The PDK used here is IHP SG13G2 with a modified .lib file: the timing, capacitance and power values were changed, while the .lef, .gds and wire RC files are unchanged. All results below are for the modified .lib, and differ from what the original PDK gives.

[src/rtl/coder_pkg.sv]
`default_nettype none
// ============================================================================
// Module      : coder_pkg
// Description : Shared constants for the coder_scan block: the hex-to-segment
//               lookup table (common-anode, active-low {g,f,e,d,c,b,a}), the
//               blank pattern and a clog2 helper that never returns zero.
// Revision    : 1.0 - initial release
// ============================================================================
package coder_pkg;

    // All segments off on a common-anode display.
    localparam logic [6:0] SEG_BLANK = 7'h7F;

    // Index is the nibble value 0..F; the glyphs for b and d are lower case.
    localparam logic [6:0] HEX_SEG [16] = '{
        7'h40, 7'h79, 7'h24, 7'h30, 7'h19, 7'h12, 7'h02, 7'h78,
        7'h00, 7'h10, 7'h08, 7'h03, 7'h46, 7'h21, 7'h06, 7'h0E
    };

    // Width needed to hold values 0..n-1, never less than one bit so that
    // degenerate configurations still produce legal vectors.
    function automatic int clog2_min1(input int n);
        return (n <= 2) ? 1 : $clog2(n);
    endfunction

endpackage : coder_pkg
`default_nettype wire

[src/rtl/seg_hex7.sv]
`default_nettype none
// ============================================================================
// Module      : seg_hex7
// Description : Combinational 4-bit value to 7-segment pattern lookup.
// Ports       : nib [3:0] in  - hex digit value
//               seg [6:0] out - segments {g,f,e,d,c,b,a}, active-low
// Revision    : 1.0 - initial release
// ============================================================================
module seg_hex7
    import coder_pkg::*;
(
    input  logic [3:0] nib,
    output logic [6:0] seg
);

    assign seg = HEX_SEG[nib];

endmodule : seg_hex7
`default_nettype wire

[src/rtl/coder_scan.sv]
`default_nettype none
// ============================================================================
// Module      : coder_scan
// Description : Priority / strict one-hot encoder with registered outputs, a
//               DIGITS-deep history of captured codes that is time-multiplexed
//               onto a common-anode 7-segment display, and a registered
//               one-hot decoder.
// Ports       : clk, rst_n (async, active-low)
//               e, p, x[N_IN]  - encoder enable, mode (1=priority), input
//               ld, clr        - capture strobe, synchronous history clear
//               a[CW]          - decoder select
//               f, err, d[CW]  - registered encoder valid / error / code
//               y[N_IN]        - registered one-hot decode of a
//               cn[7], an[DIGITS] - active-low segments and anodes
//               dp             - active-low decimal point (CODER_DP_EN only)
// Options     : CODER_DP_EN - adds dp, lit on digit 0 when history is non-empty
// Revision    : 1.0 - initial release
// ============================================================================
module coder_scan
    import coder_pkg::*;
#(
    parameter  int N_IN     = 10,
    parameter  int DIGITS   = 8,
    parameter  int SCAN_DIV = 100000,
    localparam int CW       = clog2_min1(N_IN)
) (
    input  logic              clk,
    input  logic              rst_n,
    input  logic              e,
    input  logic              p,
    input  logic [N_IN-1:0]   x,
    input  logic              ld,
    input  logic              clr,
    input  logic [CW-1:0]     a,
    output logic              f,
    output logic              err,
    output logic [CW-1:0]     d,
    output logic [N_IN-1:0]   y,
    output logic [6:0]        cn,
    output logic [DIGITS-1:0] an
`ifdef CODER_DP_EN
    ,
    output logic              dp
`endif
);

    localparam int IDXW = clog2_min1(DIGITS);
    localparam int CNTW = clog2_min1(DIGITS + 1);
    localparam int DIVW = clog2_min1(SCAN_DIV);

    localparam logic [N_IN-1:0] X_ONE = {{(N_IN-1){1'b0}}, 1'b1};

    // ------------------------------------------------------------------
    // Encoder / decoder
    // ------------------------------------------------------------------
    logic [CW-1:0]   d_d, d_q, pri_idx;
    logic            f_d, f_q, err_d, err_q, onehot;
    logic [N_IN-1:0] y_d, y_q;

    always_comb begin
        pri_idx = '0;
        // Later iterations overwrite earlier ones, so the highest set bit wins.
        for (int i = 0; i < N_IN; i++) begin
            if (x[i]) pri_idx = CW'(i);
        end
        onehot = (x != '0) && ((x & (x - X_ONE)) == '0);

        d_d   = '0;
        f_d   = 1'b0;
        err_d = 1'b0;
        if (e) begin
            if (p) begin
                d_d = pri_idx;
                f_d = |x;
            end else if (onehot) begin
                d_d = pri_idx;
                f_d = 1'b1;
            end else begin
                err_d = 1'b1;
            end
        end

        y_d = '0;
        if (int'(a) < N_IN) y_d[a] = 1'b1;
    end

    // ------------------------------------------------------------------
    // History shift register; entry 0 is always the newest capture
    // ------------------------------------------------------------------
    logic [CW-1:0]   hist_d [DIGITS];
    logic [CW-1:0]   hist_q [DIGITS];
    logic [CNTW-1:0] count_d, count_q;

    always_comb begin
        hist_d  = hist_q;
        count_d = count_q;
        if (clr) begin
            for (int i = 0; i < DIGITS; i++) hist_d[i] = '0;
            count_d = '0;
        end else if (ld && f_d) begin
            // Capture uses the code being registered this cycle, so an
            // invalid input on the strobe cycle is simply not recorded.
            for (int i = DIGITS - 1; i > 0; i--) hist_d[i] = hist_q[i-1];
            hist_d[0] = d_d;
            if (count_q != CNTW'(DIGITS)) count_d = count_q + 1'b1;
        end
    end

    // ------------------------------------------------------------------
    // Scanner: divider, digit index and registered anode/segment drive
    // ------------------------------------------------------------------
    logic [DIVW-1:0]   div_d, div_q;
    logic [IDXW-1:0]   idx_d, idx_q;
    logic [DIGITS-1:0] an_d, an_q;
    logic [6:0]        cn_d, cn_q, seg_w;
    logic [3:0]        nib_w;
    logic              div_wrap;

    assign nib_w = 4'(hist_q[idx_q]);

    seg_hex7 u_seg_hex7 (
        .nib (nib_w),
        .seg (seg_w)
    );

    always_comb begin
        div_wrap = (div_q == DIVW'(SCAN_DIV - 1));
        div_d    = div_wrap ? '0 : div_q + 1'b1;
        idx_d    = idx_q;
        if (div_wrap) begin
            idx_d = (idx_q == IDXW'(DIGITS - 1)) ? '0 : idx_q + 1'b1;
        end

        // Registered from the current index, so the display trails idx by
        // one cycle.
        an_d = ~(DIGITS'(1) << idx_q);
        cn_d = (CNTW'(idx_q) < count_q) ? seg_w : SEG_BLANK;
    end

`ifdef CODER_DP_EN
    logic dp_d, dp_q;

    assign dp_d = !((idx_q == '0) && (count_q != '0));

    always_ff @(posedge clk or negedge rst_n) begin
        if (!rst_n) dp_q <= 1'b1;
        else        dp_q <= dp_d;
    end

    assign dp = dp_q;
`endif

    // ------------------------------------------------------------------
    // State registers
    // ------------------------------------------------------------------
    always_ff @(posedge clk or negedge rst_n) begin
        if (!rst_n) begin
            d_q     <= '0;
            f_q     <= 1'b0;
            err_q   <= 1'b0;
            y_q     <= '0;
            count_q <= '0;
            div_q   <= '0;
            idx_q   <= '0;
            an_q    <= '1;
            cn_q    <= SEG_BLANK;
            for (int i = 0; i < DIGITS; i++) hist_q[i] <= '0;
        end else begin
            d_q     <= d_d;
            f_q     <= f_d;
            err_q   <= err_d;
            y_q     <= y_d;
            count_q <= count_d;
            div_q   <= div_d;
            idx_q   <= idx_d;
            an_q    <= an_d;
            cn_q    <= cn_d;
            for (int i = 0; i < DIGITS; i++) hist_q[i] <= hist_d[i];
        end
    end

    assign d   = d_q;
    assign f   = f_q;
    assign err = err_q;
    assign y   = y_q;
    assign an  = an_q;
    assign cn  = cn_q;

endmodule : coder_scan
`default_nettype wire

[config.mk]
export PLATFORM = ihp-sg13g2
export DESIGN_NAME = coder_scan
export DESIGN_NICKNAME = d
export VERILOG_FILES = /design/src/rtl/coder_pkg.sv /design/src/rtl/seg_hex7.sv /design/src/rtl/coder_scan.sv
export SDC_FILE = /design/constraint.sdc
export NUM_CORES = 1
export LEC_CHECK = 0
export BUFFER_PORTS_ARGS = -buffer_cell sg13g2_buf_2
export CAP_MARGIN = 20
export CORE_UTILIZATION = 52
export CTS_BUF_LIST = sg13g2_buf_8 sg13g2_buf_16
export DETAILED_ROUTE_END_ITERATION = 10
export LIB_FILES = /design/modified/sg13g2_stdcell_typ_1p20V_25C.lib
export PLACE_DENSITY_LB_ADDON = 0.08
export SYNTH_ARGS = -nofsm -noshare
export SYNTH_HDL_FRONTEND = slang
export SYNTH_HIERARCHICAL = 1
export SYNTH_SLANG_ARGS = --single-unit
[constraint.sdc]
create_clock -name clk -period 1.4 [get_ports clk]
set_clock_uncertainty 0.1 [all_clocks]
set_input_delay 0.14 -clock clk [delete_from_list [all_inputs] [get_ports clk]]
set_output_delay 0.14 -clock clk [all_outputs]
set_load 0.02 [all_outputs]
[ihp-sg13g2_excerpts/config.mk]
# Some lines of ihp-sg13g2/config.mk
# The design's config.mk overrides what is set with ?=.
export DONT_USE_CELLS += \
sg13g2_lgcp_1 \
sg13g2_sighold \
sg13g2_slgcp_1 \
sg13g2_dfrbp_2
export MIN_ROUTING_LAYER    ?= Metal2
export MAX_ROUTING_LAYER    ?= Metal5
[ihp-sg13g2_excerpts/tech.lef]
# Some lines of ihp-sg13g2/lef/sg13g2_tech.lef
LAYER Metal2
  TYPE ROUTING ;
  DIRECTION VERTICAL ;
  PITCH 0.48 ;
  WIDTH 0.20 ;
END Metal2
LAYER Metal3
  TYPE ROUTING ;
  DIRECTION HORIZONTAL ;
  PITCH 0.42 ;
  WIDTH 0.20 ;
END Metal3
LAYER Metal4
  TYPE ROUTING ;
  DIRECTION VERTICAL ;
  PITCH 0.48 ;
  WIDTH 0.20 ;
END Metal4
LAYER Metal5
  TYPE ROUTING ;
  DIRECTION HORIZONTAL ;
  PITCH 0.42 ;
  WIDTH 0.20 ;
END Metal5
# Some lines of ihp-sg13g2/lef/sg13g2_stdcell.lef
SITE CoreSite
  CLASS CORE ;
  SIZE 0.48 BY 3.78 ;
END CoreSite
[ihp-sg13g2_excerpts/setRC.tcl]
# Some lines of ihp-sg13g2/setRC.tcl
# kohm/um and pF/um, for estimates until the routed wires are extracted.
set_layer_rc -layer Metal2 -resistance 2.53519E-03 -capacitance 1.69121E-04
set_layer_rc -layer Metal3 -resistance 1.54329E-03 -capacitance 1.82832E-04
set_layer_rc -layer Metal4 -resistance 6.31424E-04 -capacitance 1.66454E-04
set_layer_rc -layer Metal5 -resistance 6.84051E-04 -capacitance 8.57431E-05
set_wire_rc -signal -resistance 2.07259E-03 -capacitance 1.73072E-04
set_wire_rc -clock -resistance 2.48603E-03 -capacitance 1.44812E-04
[ihp-sg13g2_excerpts/modified/cells.lib]
/* modified .lib: these are not the original PDK's values */
/* An excerpt, not the whole library; the values are the modified ones that the flow read. It holds,
   for a selection of cell families, the type with the most instances after synthesis of run 1. Some
   cells of the worst setup path after layout of run 1 are included. Some of that path's arcs have
   their delay table, with only the index points near the path's slews and loads. Where several
   tables fit an arc's edges, the slowest sets its delay; tables that set no delay on this path are
   left out. The other tables are samples, cut to their first index points. Other cells, attributes
   and tables are omitted. */
/* /design/modified/sg13g2_stdcell_typ_1p20V_25C.lib (modified) */
library (sg13g2_stdcell_typ_1p20V_25C) {
  delay_model : table_lookup;
  capacitive_load_unit (1,pf);
  leakage_power_unit : "1pW";
  time_unit : "1ns";
  voltage_unit : "1V";
  nom_voltage : 1.2;
  power_lut_template (POWER_7x7ds1) {
    variable_1 : input_transition_time;
    variable_2 : total_output_net_capacitance;
  }
  lu_table_template (TIMING_DELAY_7x7ds1) {
    variable_1 : input_net_transition;
    variable_2 : total_output_net_capacitance;
  }
  power_lut_template (passive_POWER_7x1ds1) {
    variable_1 : input_transition_time;
  }
  cell (sg13g2_a22oi_1) {
    area : 10.8486;
    cell_leakage_power : 144.42;
    pin (Y) {
      direction : "output";
      function : "!((A1*A2)+(B1*B2))";
      max_capacitance : 0.3;
      timing () {
        related_pin : "A1";
        timing_sense : negative_unate;
        timing_type : combinational;
        when : "(A2 * B1)";
        cell_rise (TIMING_DELAY_7x7ds1) {
          index_1 ("0.0186, 0.0966");
          index_2 ("0.001, 0.0234");
          values ( \
            "0.0665126, 0.228226", \
            "0.100894, 0.269193" \
          );
        }
      }
    }
    pin (A1) {
      direction : "input";
      capacitance : 0.00468645;
    }
    pin (A2) {
      direction : "input";
      capacitance : 0.00467449;
    }
    pin (B1) {
      direction : "input";
      capacitance : 0.00458718;
    }
    pin (B2) {
      direction : "input";
      capacitance : 0.00455324;
    }
  }
  cell (sg13g2_and4_1) {
    area : 14.5152;
    cell_leakage_power : 120.008;
    pin (X) {
      direction : "output";
      function : "(A*B*C*D)";
      max_capacitance : 0.3;
      timing () {
        related_pin : "A";
        timing_sense : positive_unate;
        timing_type : combinational;
        cell_rise (TIMING_DELAY_7x7ds1) {
          index_1 ("0.0186, 0.0966");
          index_2 ("0.001, 0.0234, 0.039");
          values ( \
            "0.121748, 0.210416, 0.259173", \
            "0.15393, 0.243332, 0.292003" \
          );
        }
      }
    }
    pin (A) {
      direction : "input";
      capacitance : 0.00236977;
    }
    pin (B) {
      direction : "input";
      capacitance : 0.00249579;
    }
    pin (C) {
      direction : "input";
      capacitance : 0.00249119;
    }
    pin (D) {
      direction : "input";
      capacitance : 0.00249915;
    }
  }
  cell (sg13g2_buf_1) {
    area : 7.2576;
    cell_leakage_power : 91.5631;
    pin (X) {
      direction : "output";
      function : "A";
      max_capacitance : 0.3;
    }
    pin (A) {
      direction : "input";
      capacitance : 0.00312348;
    }
  }
  cell (sg13g2_buf_2) {
    area : 9.072;
    pin (X) {
      direction : "output";
      function : "A";
      max_capacitance : 0.6;
      timing () {
        related_pin : "A";
        timing_sense : positive_unate;
        timing_type : combinational;
        cell_fall (TIMING_DELAY_7x7ds1) {
          index_1 ("0.0186, 0.0966, 0.174");
          index_2 ("0.001, 0.0468, 0.078");
          values ( \
            "0.0451753, 0.0907003, 0.116702", \
            "0.0720232, 0.11851, 0.144575", \
            "0.0896747, 0.137571, 0.163749" \
          );
        }
      }
    }
    pin (A) {
      direction : "input";
      capacitance : 0.00361458;
    }
  }
  cell (sg13g2_dfrbpq_1) {
    area : 48.9888;
    cell_leakage_power : 387.992;
    pin (Q) {
      direction : "output";
      function : "IQ";
      max_capacitance : 0.3;
      timing () {
        related_pin : "CLK";
        timing_sense : non_unate;
        timing_type : rising_edge;
        cell_rise (TIMING_DELAY_7x7ds1) {
          index_1 ("0.0186, 0.0966");
          index_2 ("0.001, 0.0234");
          values ( \
            "0.114108, 0.161736", \
            "0.141535, 0.189582" \
          );
        }
      }
    }
    pin (CLK) {
      direction : "input";
      capacitance : 0.00279738;
      internal_power () {
        rise_power (passive_POWER_7x1ds1) {
          index_1 ("0.0186, 0.0966");
          values ( \
            "0.00994212, 0.00959445" \
          );
        }
      }
    }
    pin (D) {
      direction : "input";
      capacitance : 0.00143382;
    }
    pin (RESET_B) {
      direction : "input";
      capacitance : 0.00513753;
    }
    ff (IQ,IQN) {
      clear : "RESET_B'";
      clocked_on : "CLK";
      next_state : "D";
    }
  }
  cell (sg13g2_inv_1) {
    area : 5.4432;
    cell_leakage_power : 61.1131;
    pin (Y) {
      direction : "output";
      function : "!(A)";
      max_capacitance : 0.3;
      timing () {
        related_pin : "A";
        timing_sense : negative_unate;
        timing_type : combinational;
        cell_rise (TIMING_DELAY_7x7ds1) {
          index_1 ("0.0186, 0.0966, 0.174");
          index_2 ("0.001, 0.0234, 0.039");
          values ( \
            "0.0193308, 0.0798031, 0.120449", \
            "0.0374434, 0.119736, 0.162001", \
            "0.0464917, 0.151368, 0.198563" \
          );
        }
      }
    }
    pin (A) {
      direction : "input";
      capacitance : 0.00358431;
    }
  }
  cell (sg13g2_mux2_1) {
    area : 18.144;
    cell_leakage_power : 142.877;
    pin (X) {
      direction : "output";
      function : "(!S*A0)+(S*A1)";
      max_capacitance : 0.3;
      timing () {
        related_pin : "S";
        timing_sense : negative_unate;
        timing_type : combinational;
        when : "(A0 * !A1)";
        cell_fall (TIMING_DELAY_7x7ds1) {
          index_1 ("0.0186, 0.0966");
          index_2 ("0.001, 0.0234");
          values ( \
            "0.110886, 0.163747", \
            "0.137594, 0.190398" \
          );
        }
      }
      internal_power () {
        related_pin : "S";
        rise_power (POWER_7x7ds1) {
          index_1 ("0.0186, 0.0966, 0.174");
          index_2 ("0.001, 0.0234");
          values ( \
            "0.00608144, 0.00633644", \
            "0.00602024, 0.00626231", \
            "0.00599933, 0.00619397" \
          );
        }
      }
    }
    pin (A0) {
      direction : "input";
      capacitance : 0.00419863;
    }
    pin (A1) {
      direction : "input";
      capacitance : 0.00435576;
    }
    pin (S) {
      direction : "input";
      capacitance : 0.00762597;
    }
  }
  cell (sg13g2_nand2_1) {
    area : 7.2576;
    cell_leakage_power : 70.6837;
    pin (Y) {
      direction : "output";
      function : "!(A*B)";
      max_capacitance : 0.3;
    }
    pin (A) {
      direction : "input";
      capacitance : 0.00303023;
    }
    pin (B) {
      direction : "input";
      capacitance : 0.00312703;
    }
  }
  cell (sg13g2_nand4_1) {
    area : 10.8864;
    pin (Y) {
      direction : "output";
      function : "!(A*B*C*D)";
      max_capacitance : 0.3;
      timing () {
        related_pin : "A";
        timing_sense : negative_unate;
        timing_type : combinational;
        cell_fall (TIMING_DELAY_7x7ds1) {
          index_1 ("0.0966, 0.174");
          index_2 ("0.001, 0.0234");
          values ( \
            "0.0857823, 0.277586", \
            "0.104754, 0.311827" \
          );
        }
      }
    }
    pin (A) {
      direction : "input";
      capacitance : 0.00301458;
    }
    pin (B) {
      direction : "input";
      capacitance : 0.00316086;
    }
    pin (C) {
      direction : "input";
      capacitance : 0.00318052;
    }
    pin (D) {
      direction : "input";
      capacitance : 0.00314931;
    }
  }
  cell (sg13g2_nor2b_1) {
    area : 9.072;
    cell_leakage_power : 95.0883;
    pin (Y) {
      direction : "output";
      function : "!(A+!B_N)";
      max_capacitance : 0.3;
      internal_power () {
        related_pin : "B_N";
        rise_power (POWER_7x7ds1) {
          index_1 ("0.0186, 0.0966");
          index_2 ("0.001, 0.0234");
          values ( \
            "0.00454047, 0.00471453", \
            "0.0044368, 0.00465958" \
          );
        }
      }
    }
    pin (A) {
      direction : "input";
      capacitance : 0.0039467;
    }
    pin (B_N) {
      direction : "input";
      capacitance : 0.00305901;
    }
  }
  cell (sg13g2_nor3_2) {
    area : 16.3296;
    pin (Y) {
      direction : "output";
      function : "!(A+B+C)";
      max_capacitance : 0.6;
      timing () {
        related_pin : "C";
        timing_sense : negative_unate;
        timing_type : combinational;
        cell_rise (TIMING_DELAY_7x7ds1) {
          index_1 ("0.0186, 0.0966");
          index_2 ("0.001, 0.0468");
          values ( \
            "0.0462979, 0.253526", \
            "0.0695274, 0.282839" \
          );
        }
      }
    }
    pin (A) {
      direction : "input";
      capacitance : 0.00777558;
    }
    pin (B) {
      direction : "input";
      capacitance : 0.00776493;
    }
    pin (C) {
      direction : "input";
      capacitance : 0.007522;
    }
  }
  cell (sg13g2_o21ai_1) {
    area : 9.072;
    cell_leakage_power : 131.706;
    pin (Y) {
      direction : "output";
      function : "!((A1+A2)*B1)";
      max_capacitance : 0.3;
      timing () {
        related_pin : "A1";
        timing_sense : negative_unate;
        timing_type : combinational;
        cell_rise (TIMING_DELAY_7x7ds1) {
          index_1 ("0.0186, 0.0966, 0.174");
          index_2 ("0.001, 0.0234");
          values ( \
            "0.0554784, 0.18561", \
            "0.0791391, 0.212507", \
            "0.0945237, 0.235525" \
          );
        }
      }
    }
    pin (A1) {
      direction : "input";
      capacitance : 0.00455159;
    }
    pin (A2) {
      direction : "input";
      capacitance : 0.00450981;
    }
    pin (B1) {
      direction : "input";
      capacitance : 0.004333;
    }
  }
  cell (sg13g2_or2_1) {
    area : 9.072;
    cell_leakage_power : 119.491;
    pin (X) {
      direction : "output";
      function : "(A+B)";
      max_capacitance : 0.3;
    }
    pin (A) {
      direction : "input";
      capacitance : 0.00283906;
    }
    pin (B) {
      direction : "input";
      capacitance : 0.00264169;
    }
  }
  cell (sg13g2_or4_1) {
    area : 14.5152;
    pin (X) {
      direction : "output";
      function : "(A+B+C+D)";
      max_capacitance : 0.3;
      timing () {
        related_pin : "A";
        timing_sense : positive_unate;
        timing_type : combinational;
        cell_fall (TIMING_DELAY_7x7ds1) {
          index_1 ("0.0186, 0.0966, 0.174");
          index_2 ("0.001, 0.0234");
          values ( \
            "0.262718, 0.385342", \
            "0.299639, 0.422233", \
            "0.326273, 0.449749" \
          );
        }
      }
    }
    pin (A) {
      direction : "input";
      capacitance : 0.00297603;
    }
    pin (B) {
      direction : "input";
      capacitance : 0.00287172;
    }
    pin (C) {
      direction : "input";
      capacitance : 0.00283405;
    }
    pin (D) {
      direction : "input";
      capacitance : 0.00273963;
    }
  }
  cell (sg13g2_xnor2_1) {
    area : 14.5152;
    cell_leakage_power : 181.133;
    pin (Y) {
      direction : "output";
      function : "!(A^B)";
      max_capacitance : 0.3;
      timing () {
        related_pin : "A";
        timing_sense : non_unate;
        timing_type : combinational;
        cell_rise (TIMING_DELAY_7x7ds1) {
          index_1 ("0.0186, 0.0966");
          index_2 ("0.001, 0.0234");
          values ( \
            "0.055484, 0.190143", \
            "0.0835766, 0.222955" \
          );
        }
      }
    }
    pin (A) {
      direction : "input";
      capacitance : 0.00562179;
    }
    pin (B) {
      direction : "input";
      capacitance : 0.00508831;
    }
  }
}
# results with the modified .lib
# --- After elaboration in Yosys (flattened, before gate mapping) ---
# Memory sizes are Yosys's and may differ from the RTL's.
# Index checks and enable logic that the tools add are counted.
op_classes:
  n_addsub: 4
  order_cmp: 6
  n_eq_ne: 3
  n_shift: 1
  n_mux: 34
  bitwise: 4
  reduce_logical: 9
op_table:
  columns: ["cell", "count"]
  rows:
  - ["32-bit two-way mux", 2]
  - ["4-bit two-way mux", 16]
  - ["7-bit two-way mux", 3]
  - ["17-bit by 1-bit adder with 17-bit output (second input constant)", 1]
  - ["17-bit == test (second input constant)", 1]
  - ["17-bit two-way mux", 1]
  - ["4-bit binary-select mux with 3-bit select", 1]
  - ["10-bit AND", 1]
  - ["10-bit logical NOT", 1]
  - ["10-bit two-way mux", 1]
  - ["10-bit nonzero test", 1]
  - ["10-bit OR reduction", 1]
  - ["10-bit by 1-bit subtractor with 10-bit output (second input constant)", 1]
  - ["1-bit two-way mux", 8]
  - ["8-bit inverter", 1]
  - ["1-bit by 3-bit left shift with 8-bit output (first input constant)", 1]
  - ["5-bit greater-or-equal comparator (second input constant)", 1]
  - ["4-bit by 5-bit < comparator with 1-bit output (second input constant)", 1]
  - ["4-bit inverter with 5-bit output", 1]
  - ["4-bit by 1-bit adder with 4-bit output (second input constant)", 1]
  - ["1-bit demux with 4-bit select", 1]
  - ["4-bit by 1-bit greater-or-equal comparator with 1-bit output (second input constant)", 1]
  - ["4-bit greater-or-equal comparator (second input constant)", 1]
  - ["3-bit by 4-bit < comparator with 1-bit output", 1]
  - ["other kinds (9)", 12]
word_totals:
  register_bits: 87
  mem_bits_ro: 112
  in_bits: 20
  word_cells: 79
  mem_count: 1
memory_table:
  columns: ["memory", "words", "word_bits", "rd", "rd_clocked_by_memory_dff", "write_ports", "line", "source"]
  rows:
  - ["(name not given)", 16, 7, 1, 0, 0, "seg_hex7.sv:16", "assign seg = HEX_SEG[nib];"]

# --- Longest topological paths before layout ---
# Gate-level depths: netlist of run 1.
depth:
  ltp_word: 14
  ltp_mapped: 9
  ltp_nobuf: 6

# --- By module ---
# The synthesis of run 1 kept the hierarchy.
modules_own_cells:
  columns: ["mod", "instances", "cells_per_inst", "area_each_um2"]
  rows:
  - ["coder_scan", 1, 364, 7349.9]
  - ["seg_hex7", 1, 33, 295.6]

# --- Least setup slack after synthesis of run 1 ---
# No wires, ideal clock.
synth_timing:
  path_kind: "input -> register"
  startpoint: "input port x[0]"
  endpoint: "register hist_q[30] (netlist bit)"
  setup_time_ns: 0.091
  arrival_ns: 1.361
  slack_ns: -0.153
  path_stages: 6
  path_buffers: 0
  path_cell_list: "or4_1 -> a22oi_1 -> nand4_1 -> a21o_1 -> or4_1 -> o21ai_1"
synth_via:
  elab_chain_cells: 9
  word_cells_on_any_way: 16
synth_rtl:
  columns: ["item", "line", "source"]
  rows:
  - ["start, declared", "coder_scan.sv:31", "input logic [N_IN-1:0] x,"]
  - ["10-bit by 1-bit subtractor with 10-bit output", "coder_scan.sv:66", "onehot = (x != '0) && ((x & (x - X_ONE)) == '0);"]
  - ["10-bit AND", "coder_scan.sv:66", null]
  - ["10-bit logical NOT", "coder_scan.sv:66", null]
  - ["1-bit logical AND", "coder_scan.sv:66", null]
  - ["4-bit two-way mux or 1-bit two-way mux (tied branches)", "coder_scan.sv:75", "end else if (onehot) begin"]
  - ["4-bit two-way mux or 1-bit two-way mux (tied branches)", "coder_scan.sv:72", "if (p) begin"]
  - ["4-bit two-way mux or 1-bit two-way mux (tied branches)", "coder_scan.sv:71", "if (e) begin"]
  - ["32-bit two-way mux or 1-bit logical AND (tied branches)", "coder_scan.sv:100", "end else if (ld && f_d) begin"]
  - ["32-bit two-way mux or 2-bit nonzero test (tied branches)", null, null]
  - ["end, declared", "coder_scan.sv:91", "logic [CW-1:0] hist_q [DIGITS];"]
# Several ways; a longest one is shown, not always the timed one. The select of a mux whose other input is x is not followed.
# A chain may end at the register's enable or synchronous reset.

# --- Worst setup path after layout of run 1 ---
layout_timing:
  startpoint: "input port x[3]"
  endpoint: "register count_q[3]"
layout_via:
  elab_chain_cells: 10
  word_cells_on_any_way: 12
layout_rtl:
  columns: ["item", "line", "source"]
  rows:
  - ["10-bit by 1-bit subtractor with 10-bit output", "coder_scan.sv:66", null]
  - ["10-bit AND", "coder_scan.sv:66", null]
  - ["10-bit logical NOT", "coder_scan.sv:66", null]
  - ["1-bit logical AND", "coder_scan.sv:66", null]
  - ["1-bit two-way mux", "coder_scan.sv:75", null]
  - ["1-bit two-way mux *", "coder_scan.sv:72", null]
  - ["1-bit two-way mux *", "coder_scan.sv:71", null]
  - ["1-bit logical AND *", "coder_scan.sv:100", null]
  - ["2-bit nonzero test (no source line) *", null, null]
  - ["2-bit AND reduction (no source line) *", null, null]
  - ["end signal, assigned", "coder_scan.sv:173", "count_q <= count_d;"]
  - ["end, declared", "coder_scan.sv:92", "logic [CNTW-1:0] count_d, count_q;"]
# Mark *: on every way between the ends. The rest lies on a longest branch, timed or not.

# --- Cells and area after synthesis of run 1, for the excerpt's cell types ---
synth_cell_usage:
  columns: ["lib_cell", "count", "area_um2"]
  rows:
  - ["dfrbpq_1", 87, 4262.0]
  - ["nor2b_1", 39, 353.8]
  - ["mux2_1", 34, 616.9]
  - ["inv_1", 29, 157.9]
  - ["nand2_1", 16, 116.1]
  - ["o21ai_1", 15, 136.1]
  - ["xnor2_1", 11, 159.7]
  - ["buf_1", 11, 79.8]
  - ["a22oi_1", 10, 108.5]
  - ["or2_1", 6, 54.4]
  - ["nand4_1", 4, 43.5]
  - ["and4_1", 3, 43.5]
  - ["or4_1", 2, 29.0]
  - ["nor3_2", 1, 16.3]
  - ["buf_2", 1, 9.1]
  - ["types not in the excerpt (20)", 128, 1458.8]
  - ["total", 397, 7645.5]

# --- Cell delays on the worst setup path of the routed design of run 1 ---
# Loads are pin plus wire capacitance. Wire resistance can move a delay away from a plain table lookup.
layout_path_start:
  path_kind: "input -> register"
  input_arrival_ns: 0.1400
layout_arcs:
  columns: ["lib_cell", "pins", "edges", "wire_delay_in_ns", "input_slew_ns", "load_cap_pF", "cell_delay_ns", "t_out_ns"]
  rows:
  - ["buf_2", "A -> X", "fall -> fall", 0.0001, 0.0001, 0.0069, 0.0447, 0.1847]
  - ["or4_1", "A -> X", "fall -> fall", 0.0000, 0.0171, 0.0103, 0.3127, 0.4975]
  - ["a22oi_1", "A1 -> Y", "fall -> rise", 0.0001, 0.0898, 0.0078, 0.1486, 0.6462]
  - ["nand4_1", "A -> Y", "rise -> fall", 0.0001, 0.1320, 0.0048, 0.1281, 0.7744]
  - ["buf_2", "A -> X", "fall -> fall", 0.0000, 0.1065, 0.0152, 0.0887, 0.8631]
  - ["a21o_1", "A1 -> X", "fall -> fall", 0.0002, 0.0278, 0.0252, 0.2008, 1.0641]
  - ["buf_2", "A -> X", "fall -> fall", 0.0002, 0.1105, 0.0325, 0.1071, 1.1714]
  - ["nor3_2", "C -> Y", "fall -> rise", 0.0004, 0.0468, 0.0086, 0.0893, 1.2611]
  - ["mux2_1", "S -> X", "rise -> fall", 0.0000, 0.0928, 0.0017, 0.1379, 1.3991]
layout_path_end:
  arrival_ns: 1.3991
  t_required_ns: 1.4572
  slack_ns: 0.0581

# results with the modified .lib
==> results.txt, run 1 <==
Status - finished with violations
Failing checks - fanout limit
Fin crit share - 95.8%
Crit Path Max Fanout - 5
Syn Nets - 417
CTS tree - built
Top_reg_cell synth - dfrbpq_1
Core area - 14200 sq um
Yosys reg bits - 87
Ports - 51
Nets - 556
Slew HR - 92.5%
Worst path cell trace - buf_2 -> or4_1 -> a22oi_1 -> nand4_1 -> buf_2 -> a21o_1 -> buf_2 -> nor3_2 -> mux2_1
H-tree depth - 4
Max clock buf depth - 2
Crit-path leading delay family - simple AND/OR/NAND/NOR gates
Synthesized area per cell - 19.3 sq um
Area Overhead vs Synth - 25.3%
First-pass GRT wire length - 19800 microns
# rows - 31
Vias - 3174
Library cells used by synthesis - 35
Minimum clock period - 1.34 ns
# diodes - 0
Buf/Inv on CP - 3
Critical Path Start Type - primary input
Worst r2r src - idx_q[0]$_DFFE_PN0P_
Max Cap Viol - 0
Antenna Violating Nets Remaining - 0
Highest clock rate - 745 MHz
HP Start - ld
GP Congestion - 0.504
Initial antenna violation count - 0
Share of post-route cells with drive strength above 1 - 16.0%
Clock root buffer - buf_8
GR Util Metal4 - 0%
Cell mode on critical path - buf_2
Die Y - 156 microns
Synthesized area - 7650 sq um
Crit-path slowest cell - or4_1
Postcts setup bufs - 0
Arr. time, crit path - 1.40 ns
Share of the synthesized area in the top cell type - 55.7%
FF-to-FF End - cn[5]$_DFF_PN1_
Critical path depth - 9
Initial Util - 53.9%
R2r worst-path depth - 8
HP Class - primary input to flip-flop
Worst path required time - 1.46 ns
Clk slew on worst S/H paths - 0.02 ns
Pwr per Cell Area - 553 nW/um^2
Setup crit start - x[3]
P_leak - 229 nW
R2R setup slack - 0.14 ns
Crit path capture type - flip-flop
VDD IR max - 6.97 mV
GR Util Metal3 - 10.7%
Setup TNS - 0 ns
Warnings, synthesis - 4
Setup crit end - count_q[3]$_DFFE_PN0P_
Critical path's largest stage delay - 0.31 ns
Worst-Skew Late Latency - 0.24 ns
Crit path kind - primary input to flip-flop
RSZ-0062 raised after global routing - true
Tapcell Cnt - 0
Slew Viols, Final - 0
Cell taking the most area after synthesis - dfrbpq_1
Total GRT Usage - 7.03%
Sink Count - 87
Remaining global-route overflow - 0
Number of remaining DRC errors - 0
Least-Margin Pin Slew - 0.187 ns
Largest net degree at the start of global routing - 17
Metal2 capacity usage during global routing - 18.2%
Number of global-route vias before repair - 3286
Register area share after synthesis - 55.7%
Cells after Synth - 397
Final core occ - 67.6%
Top post-synthesis cells by count - dfrbpq_1, nor2b_1, nor2_1
Number of buffers created by CTS - 17
Port-buffer cells - 50
Post-detailed-placement half-perimeter wirelength - 8970 microns
Setup violations, final - 0
Vias per cell - 5.85
Fin. Hold Viols - 0
Count leader, synth - dfrbpq_1
Die area - 24400 sq um
First-pass DRT Iterations - 4
WL per Instance - 22.2 microns
Synth area leaders - dfrbpq_1, mux2_1, nor2b_1
Die Width - 156 microns
Most Crowded Layer GR - Metal2
Max-fanout violation count - 1
Initial DRC count - 96
Routed WL - 12100 microns
## worst register-to-register path, stage delays in order, from the launching register on
cell and delay, ns:
dfrbpq_1 0.15, buf_1 0.12, inv_1 0.12, a22oi_1 0.13
or2_1 0.16, nand2_1 0.07, a21oi_1 0.14, buf_1 0.14
nor2_1 0.05
## metal layers
metal,wire length (microns),vias to the layer above,share of wire [%]
Metal3,5130,30,43
Metal5,0,-,0
Metal4,90,0,0.75
Metal1,-,1727,-
Metal2,6840,1417,57
## final cells by class
type / instances / area [sq um]
sequential: 87 / 4260
inverter: 29 / 158
multi-input combinational: 266 / 3100
timing repair buffer: 135 / 1270
fill: 651 / 4590
clock inverter: 9 / 49.0
clock buffer: 17 / 749
## repair_timing
item | in CTS | in global routing
resized for setup | 0 | 1
endpoints found under the setup margin | 0 | 5
hold endpoints to repair | 15 | 0
hold buffers | 10 | 0
## kinds of logic (layout without fill, tap and decap cells)
kind of cell	count (synthesis)	in the layout	share of synthesized area (%)
multiplexers	42	42	12.1
AO/OA/AOI/OAI	37	37	4.95
XOR/XNOR	20	20	3.80
buffers and inverters	44	190	3.92
AND/OR/NAND/NOR	167	167	19.5
flip-flops	87	87	55.7
## flip-flops by register name, summed over array words and instances, names as in the netlist
name,flops
err,1
cn,7
count_q,4
d,4
y,10
an,8
div_q,17
f,1
hist_q,32
idx_q,3
## power by group
group	switching (mW)	internal (mW)
sequential	0.00592	3.05
combinational	0.153	0.0779
clock	0.888	1.13
## how the worst min path moves through the flow
stage | endpoint | slack, ns | depth (start not counted)
after detailed placement | div_q[3]$_DFF_PN0_ | 0.12 | 1
after CTS | hist_q[28]$_DFFE_PN0P_ | 0.03 | 3
after global routing | hist_q[31]$_DFFE_PN0P_ | 0.04 | 4
after global placement | div_q[3]$_DFF_PN0_ | 0.11 | 1
final | hist_q[31]$_DFFE_PN0P_ | 0.04 | 4
after floorplan | y[0]$_DFF_PN0_ | 0.09 | 1
## layout by cell type (no fill, tap or decap), types with 13 or more instances in the layout
cell type,count
buf_1,62
buf_16,16
buf_2,56
dfrbpq_1,86
inv_1,38
mux2_1,34
nand2_1,16
nand2b_1,13
nand3_1,13
nor2_1,38
nor2b_1,39
nor3_1,17
o21ai_1,15
## through the flow
step | cell area [sq um] | instances | power (mW) | hold WS, ns | worst slack, ns
5_1_grt | 9580 | 543 | 5.46 | 0.0375 | -0.00636
4_1_cts | 9580 | 543 | 5.34 | 0.0267 | 0.0683
3_5_place_dp | 8620 | 507 | 3.29 | 0.117 | -0.180
6_report | 9580 | 543 | 5.30 | 0.0396 | 0.0581
2_1_floorplan | 7700 | 397 | 3.18 | 0.0866 | -0.0753
3_3_place_gp | 8620 | 507 | 3.29 | 0.111 | -0.174
(Power assumes the default switching activity.)
==> run 2, diff against run 1 <==
CORE_ASPECT_RATIO = 1.5   (was not set)
# results with the modified .lib
==> run 2 against run 1 <==
The run still ends with fanout limit unresolved; critical endpoint is now hist_q[28]$_DFFE_PN0P_; clock power about the same; non-clock buffer count down 10; global-route usage up 0.21 points; first-iteration DRC count up 60%; sequential share of layout area up 0.43 points; wire length up 0.37%; fmax up 0.16%; via count down 2.0%; sequential power about the same.
==> results.txt, run 2 (synthesis gave the netlist of run 1 again) <==
Die area - 24600 sq um (+0.71%)
Area Overhead vs Synth - 24.1%
Nets - 546 (-1.8%)
First-pass GRT wire length - 19900 microns (+0.40%)
GP Congestion - 0.497 (-1.5%)
Max-fanout violation count - 1 (unchanged)
Highest clock rate - 746 MHz (+0.16%)
Share of post-route cells with drive strength above 1 - 16.3% (+0.30 points)
VDD IR max - 3.86 mV (-45%)
Clock root buffer - buf_8
Minimum clock period - 1.34 ns (-0.00214 ns)
Setup violations, final - 0 (unchanged)
Arr. time, crit path - 1.40 ns (about the same)
Die Y - 184 microns (+17%)
Core area - 14100 sq um (-0.28%)
Crit path kind - primary input to flip-flop
Remaining global-route overflow - 0 (unchanged)
Initial antenna violation count - 0 (unchanged)
Antenna Violating Nets Remaining - 0 (unchanged)
Clk slew on worst S/H paths - 0.02 ns (about the same)
Fin. Hold Viols - 0 (unchanged)
WL per Instance - 22.7 microns (+2.3%)
Storage cell area - 4260 sq um (about the same)
Fillers - 689 (+5.8%)
Worst path required time - 1.46 ns (about the same)
Tapcell Cnt - 0 (unchanged)
Pwr per Cell Area - 555 nW/um^2 (+0.39%)
Worst slack at placement - -0.176 ns (+0.00395 ns)
HP Class - primary input to flip-flop
Status - finished with violations
Commonest non-fill, non-tap cell in the layout - dfrbpq_1
Post-detailed-placement half-perimeter wirelength - 9140 microns (+2.0%)
Worst-Skew Late Latency - 0.25 ns (about the same)
Vias - 3109 (-2.0%)
Number of global-route vias before repair - 3245 (-1.2%)
Crit path capture type - flip-flop
Max clock buf depth - 2 (unchanged)
Crit-path leading delay family - simple AND/OR/NAND/NOR gates
Multi-input logic area - 3100 sq um (unchanged)
Buf/Inv on CP - 2 (-1)
Initial DRC count - 154 (+60%)
# diodes - 0 (unchanged)
H-tree depth - 4 (unchanged)
Total GRT Usage - 7.24% (+0.21 points)
Worst path cell trace - buf_2 -> or4_1 -> a22oi_1 -> nand4_1 -> buf_2 -> a21o_1 -> nor4_1 -> a21o_1
Slew Viols, Final - 0 (unchanged)
Number of flip-flops in the largest register - 32 (unchanged)
Sink Count - 87 (unchanged)
Die Width - 134 microns (-14%)
Initial Util - 54.1% (+0.15 points)
RSZ-0062 raised after global routing - true
# rows - 38 (+23%)
Crit Path Max Fanout - 4 (-1)
Number of remaining DRC errors - 0 (unchanged)
Ports - 51 (unchanged)
Fin crit share - 95.7% (-0.15 points)
PnR worst setup slack - 0.0603 ns (+0.00214 ns)
Commonest cells after routing, fill and taps aside - dfrbpq_1, buf_2, buf_1, nor2b_1
Failing checks - fanout limit
First-pass DRT Iterations - 4 (unchanged)
Least-Margin Pin Slew - 0.333 ns (+0.146 ns)
Port-buffer cells - 50 (unchanged)
Max Cap Viol - 0 (unchanged)
Largest register by flop count - hist_q
Number of buffers created by CTS - 17 (unchanged)
Largest net degree at the start of global routing - 17 (unchanged)
Vias per cell - 5.83 (-0.21%)
Crit-path slowest cell - or4_1
Critical path's largest stage delay - 0.32 ns (about the same)
CTS tree - built
Critical Path Start Type - primary input
Routed WL - 12100 microns (+0.37%)
P_leak - 224 nW (-1.9%)
Hold Slack - 0.0483 ns (+0.00874 ns)
Slew HR - 86.7% (-5.8 points)
Total power - 5.27 mW (-0.61%)
-- run 2: cell types whose count changed in the layout (fill, tap and decap cells not counted), sizes merged --
| cell | before | now |
|---|---|---|
| dlygate4sd3 | 10 | 9 |
| buf | 142 | 133 |
-- run 2: per-stage QoR --
step | instance area (sq um) | cells | util, % | TNS, ns
6_report | 9490 | 533 | 67.1 | 0
3_5_place_dp | 8540 | 498 | 60.4 | -3.43
4_1_cts | 9490 | 533 | 67.1 | 0
5_1_grt | 9490 | 533 | 67.1 | -0.00121
2_1_floorplan | 7700 | 397 | - | -1.19
3_3_place_gp | 8540 | 498 | 60.4 | -2.70
-- run 2: report_power, final --
part	internal, mW	switching, mW	total [mW]
clock	1.13	0.860	1.99
sequential	3.05	0.00607	3.05
combinational	0.0759	0.151	0.227
total	4.25	1.02	5.27
-- run 2: timing repair --
action | CTS | global route
endpoints found under the setup margin | 0 | 1
gates resized for setup | 0 | 0
hold buffers | 9 | 0
endpoints found under the hold margin | 16 | 0
setup buffers | 0 | 0
-- run 2: per-layer routing --
metal   GRT usage (%)  routed length, microns  vias to the layer above
Metal1              -                       -                     1698
Metal4         0.0941                     281                        0
Metal3           9.59                    4500                       47
Metal2           20.5                    7330                     1364
Metal5              0                       0                        -
-- run 2: layout make-up --
type	instances	area share (%)
sequential	87	44.9
multi-input combinational	266	32.6
timing repair buffer	125	12.4
clock buffer	17	7.90
inverter	29	1.66
clock inverter	9	0.516
-- run 2: worst paths after layout --
check	start	cells past startpoint	end	slack, ns
worst min-delay path	clr	3	hist_q[28]$_DFFE_PN0P_	0.05
max in group asynchronous	rst_n	4	hist_q[1]$_DFFE_PN0P_	0.59
min in group asynchronous	rst_n	2	d[2]$_DFF_PN0_	0.25
worst max-delay path	x[3]	8	hist_q[28]$_DFFE_PN0P_	0.06
worst max register to register	idx_q[1]$_DFFE_PN0P_	8	cn[3]$_DFF_PN1_	0.11
worst min register to register	div_q[3]$_DFF_PN0_	1	div_q[3]$_DFF_PN0_	0.13
-- run 2: worst reg2reg max path, stage by stage, from the launching register on --
cell	delay (ns)
dfrbpq_1	0.23
buf_1	0.12
mux4_1	0.09
mux2_1	0.10
buf_1	0.10
nor2b_1	0.19
nand3_1	0.16
nand3_1	0.08
nor2_1	0.04
==> run 3, diff against run 2 <==
CORE_MARGIN = 20   (was not set)
CORE_UTILIZATION = 55   (was 52)
HOLD_SLACK_MARGIN = 0.08   (was not set)
clock period = 1.6 ns   (was 1.4 ns; I/O delays follow)
# results with the modified .lib
==> run 3 against run 2 <==
The flow still finishes with violations (fanout limit); die area grew 2.2%; final cell count shrank 1.5%; utilization grew 3.7 points; largest cell class unchanged; flip-flop and latch count is the same; clock power shrank 12%; global-route usage shrank 0.37 points; design area grew 0.21%; clock-buffer cell count is the same.
==> results.txt, run 3 (synthesis gave the netlist of run 1 again) <==
Setup violations, final - 0 (unchanged)
Clk slew on worst S/H paths - 0.02 ns (about the same)
Crit Path Max Fanout - 4 (unchanged)
Worst-Skew Late Latency - 0.25 ns (about the same)
Routed WL - 12200 microns (+0.40%)
Number of remaining DRC errors - 0 (unchanged)
R2R setup slack - 0.22 ns (+0.11 ns)
Initial antenna violation count - 0 (unchanged)
# rows - 37 (-2.6%)
Area Overhead vs Synth - 24.3%
Crit path capture type - flip-flop
Fin crit share - 96.1%
Fillers - 597 (-13%)
Status - finished with violations
Metal3 wire length - 4260 microns (-5.2%)
Cell mode on critical path - buf_2
Failing checks - fanout limit
Worst hold path depth - 1 (-2)
Worst path required time - 1.65 ns (+0.19 ns)
Number of flip-flops in the largest register - 32 (unchanged)
Pwr per Cell Area - 487 nW/um^2 (-12%)
Setup TNS - 0 ns (unchanged)
RSZ-0062 raised after global routing - false
Initial Util - 56.9% (+2.9 points)
Slew HR - 85.6% (-1.2 points)
Crit-path leading delay family - simple AND/OR/NAND/NOR gates
Commonest non-fill, non-tap cell in the layout - dfrbpq_1
Nets - 538 (-1.5%)
Initial DRC count - 144 (-6.5%)
Total GRT Usage - 6.87% (-0.37 points)
Worst r2r src - idx_q[0]$_DFFE_PN0P_
CTS tree - built
Share of post-route cells with drive strength above 1 - 16.2% (-0.13 points)
Tapcell Cnt - 0 (unchanged)
Metal2 WL - 7560 microns (+3.2%)
HP Start - div_q[2]$_DFF_PN0_
Number of global-route vias before repair - 3092 (-4.7%)
First-pass DRT Iterations - 4 (unchanged)
Ports - 51 (unchanged)
Hold path endpoint - div_q[2]$_DFF_PN0_
Largest net degree at the start of global routing - 17 (unchanged)
Minimum clock period - 1.54 ns
Die Width - 136 microns (+1.7%)
HP Class - flip-flop to flip-flop
WL per Instance - 23.1 microns (+1.9%)
Max clock buf depth - 2 (unchanged)
# diodes - 0 (unchanged)
Critical path's largest stage delay - 0.29 ns (-0.03 ns)
Buf/Inv on CP - 3 (+1)
Max-fanout violation count - 1 (unchanged)
Post-DP Area - 8420 sq um (-1.4%)
Post_cts resized - 0 (unchanged)
Core area - 13400 sq um (-5.0%)
Die area - 25100 sq um (+2.2%)
Final core occ - 70.8% (+3.7 points)
Highest clock rate - 650 MHz
Metal4 Wirelength - 333 microns (+19%)
P_leak - 206 nW (-8.4%)
Least-Margin Pin Slew - 0.362 ns (+0.0290 ns)
Vias - 3076 (-1.1%)
Commonest cells after routing, fill and taps aside - dfrbpq_1, buf_2, nor2b_1, inv_1, nor2_1
Worst path cell trace - dlygate4sd3_1 -> buf_2 -> or2_1 -> a22oi_1 -> nand4_1 -> a21o_1 -> buf_2 -> or4_1 -> o21ai_1
Max Cap Viol - 0 (unchanged)
Arr. time, crit path - 1.58 ns (+0.18 ns)
Clock root buffer - buf_8
Fin. Hold Viols - 0 (unchanged)
Sink Count - 87 (unchanged)
Final cell count without fillers - 525 (-1.5%)
VDD IR max - 3.16 mV (-18%)
Largest register by flop count - hist_q
Vias per cell - 5.86 (+0.45%)
Number of buffers created by CTS - 17 (unchanged)
Die Y - 184 microns (+0.49%)
H-tree depth - 4 (unchanged)
Slew Viols, Final - 0 (unchanged)
Remaining global-route overflow - 0 (unchanged)
R2r worst-path depth - 7 (-1)
Storage cell area - 4260 sq um (unchanged)
Setup crit start - x[9]
Cells after DPL - 481 (-3.4%)
Crit-path slowest cell - or4_1
First-pass GRT wire length - 19300 microns (-2.7%)
Port-buffer cells - 50 (unchanged)
Fin area - 9510 sq um (+0.21%)
FF-to-FF End - cn[6]$_DFF_PN1_
Antenna Violating Nets Remaining - 0 (unchanged)
Critical Path Start Type - primary input
Multi-input logic area - 3080 sq um (-0.35%)
Crit path kind - primary input to flip-flop
Hold Slack - 0.129 ns (+0.0811 ns)
GP Congestion - 0.526 (+5.9%)
Post-detailed-placement half-perimeter wirelength - 9000 microns (-1.5%)
run 3: area by class of cell:
type | instances | area share [%]
flip-flops and latches | 87 | 44.8
inverters | 29 | 1.66
repair buffers | 117 | 12.7
multi-input cells | 266 | 32.4
clock buffers | 17 | 7.88
clock inverters | 9 | 0.515
run 3: worst max-delay path by stage:
| stage | endpoint | slack [ns] | cells after the start |
|---|---|---|---|
| floorplan | hist_q[30]$_DFFE_PN0P_ | 0.03 | 6 |
| finish | hist_q[30]$_DFFE_PN0P_ | 0.06 | 9 |
| CTS | hist_q[30]$_DFFE_PN0P_ | 0.05 | 8 |
| global route | hist_q[30]$_DFFE_PN0P_ | 0.01 | 9 |
| global placement | count_q[3]$_DFFE_PN0P_ | -0.06 | 8 |
| detailed placement | hist_q[30]$_DFFE_PN0P_ | -0.09 | 7 |
run 3: worst register-to-register path, stage by stage (launching register included):
cell and delay, ns:
dfrbpq_1 0.24, buf_16 0.11, mux4_1 0.20, mux2_1 0.16
nand2b_2 0.14, or2_1 0.20, o21ai_1 0.10, nor2_1 0.05
run 3: what timing repair did:
item | in CTS | in global routing
endpoints found under the setup margin | 0 | 3
hold endpoints to repair | 25 | 0
setup buffers | 0 | 1
hold buffers | 17 | 0
run 3: where the power goes:
| group | switching, mW | internal [mW] |
|---|---|---|
| combinational | 0.132 | 0.0706 |
| sequential | 0.00521 | 2.67 |
| clock | 0.770 | 0.987 |
| total | 0.907 | 3.72 |
run 3: routing by layer:
metal	GRT usage [%]	up-vias	part of all wire, %
Metal2	19.8	1333	62
Metal5	0	-	0
Metal3	8.73	56	35
Metal4	0.166	0	2.7
Metal1	-	1687	-
run 3: through the flow:
| step | setup slack [ns] | power, mW |
|---|---|---|
| 2_1_floorplan | 0.0275 | 2.78 |
| 3_3_place_gp | -0.0583 | 2.87 |
| 3_5_place_dp | -0.0934 | 2.87 |
| 4_1_cts | 0.0523 | 4.66 |
| 5_1_grt | 0.0144 | 4.75 |
| 6_report | 0.0621 | 4.63 |
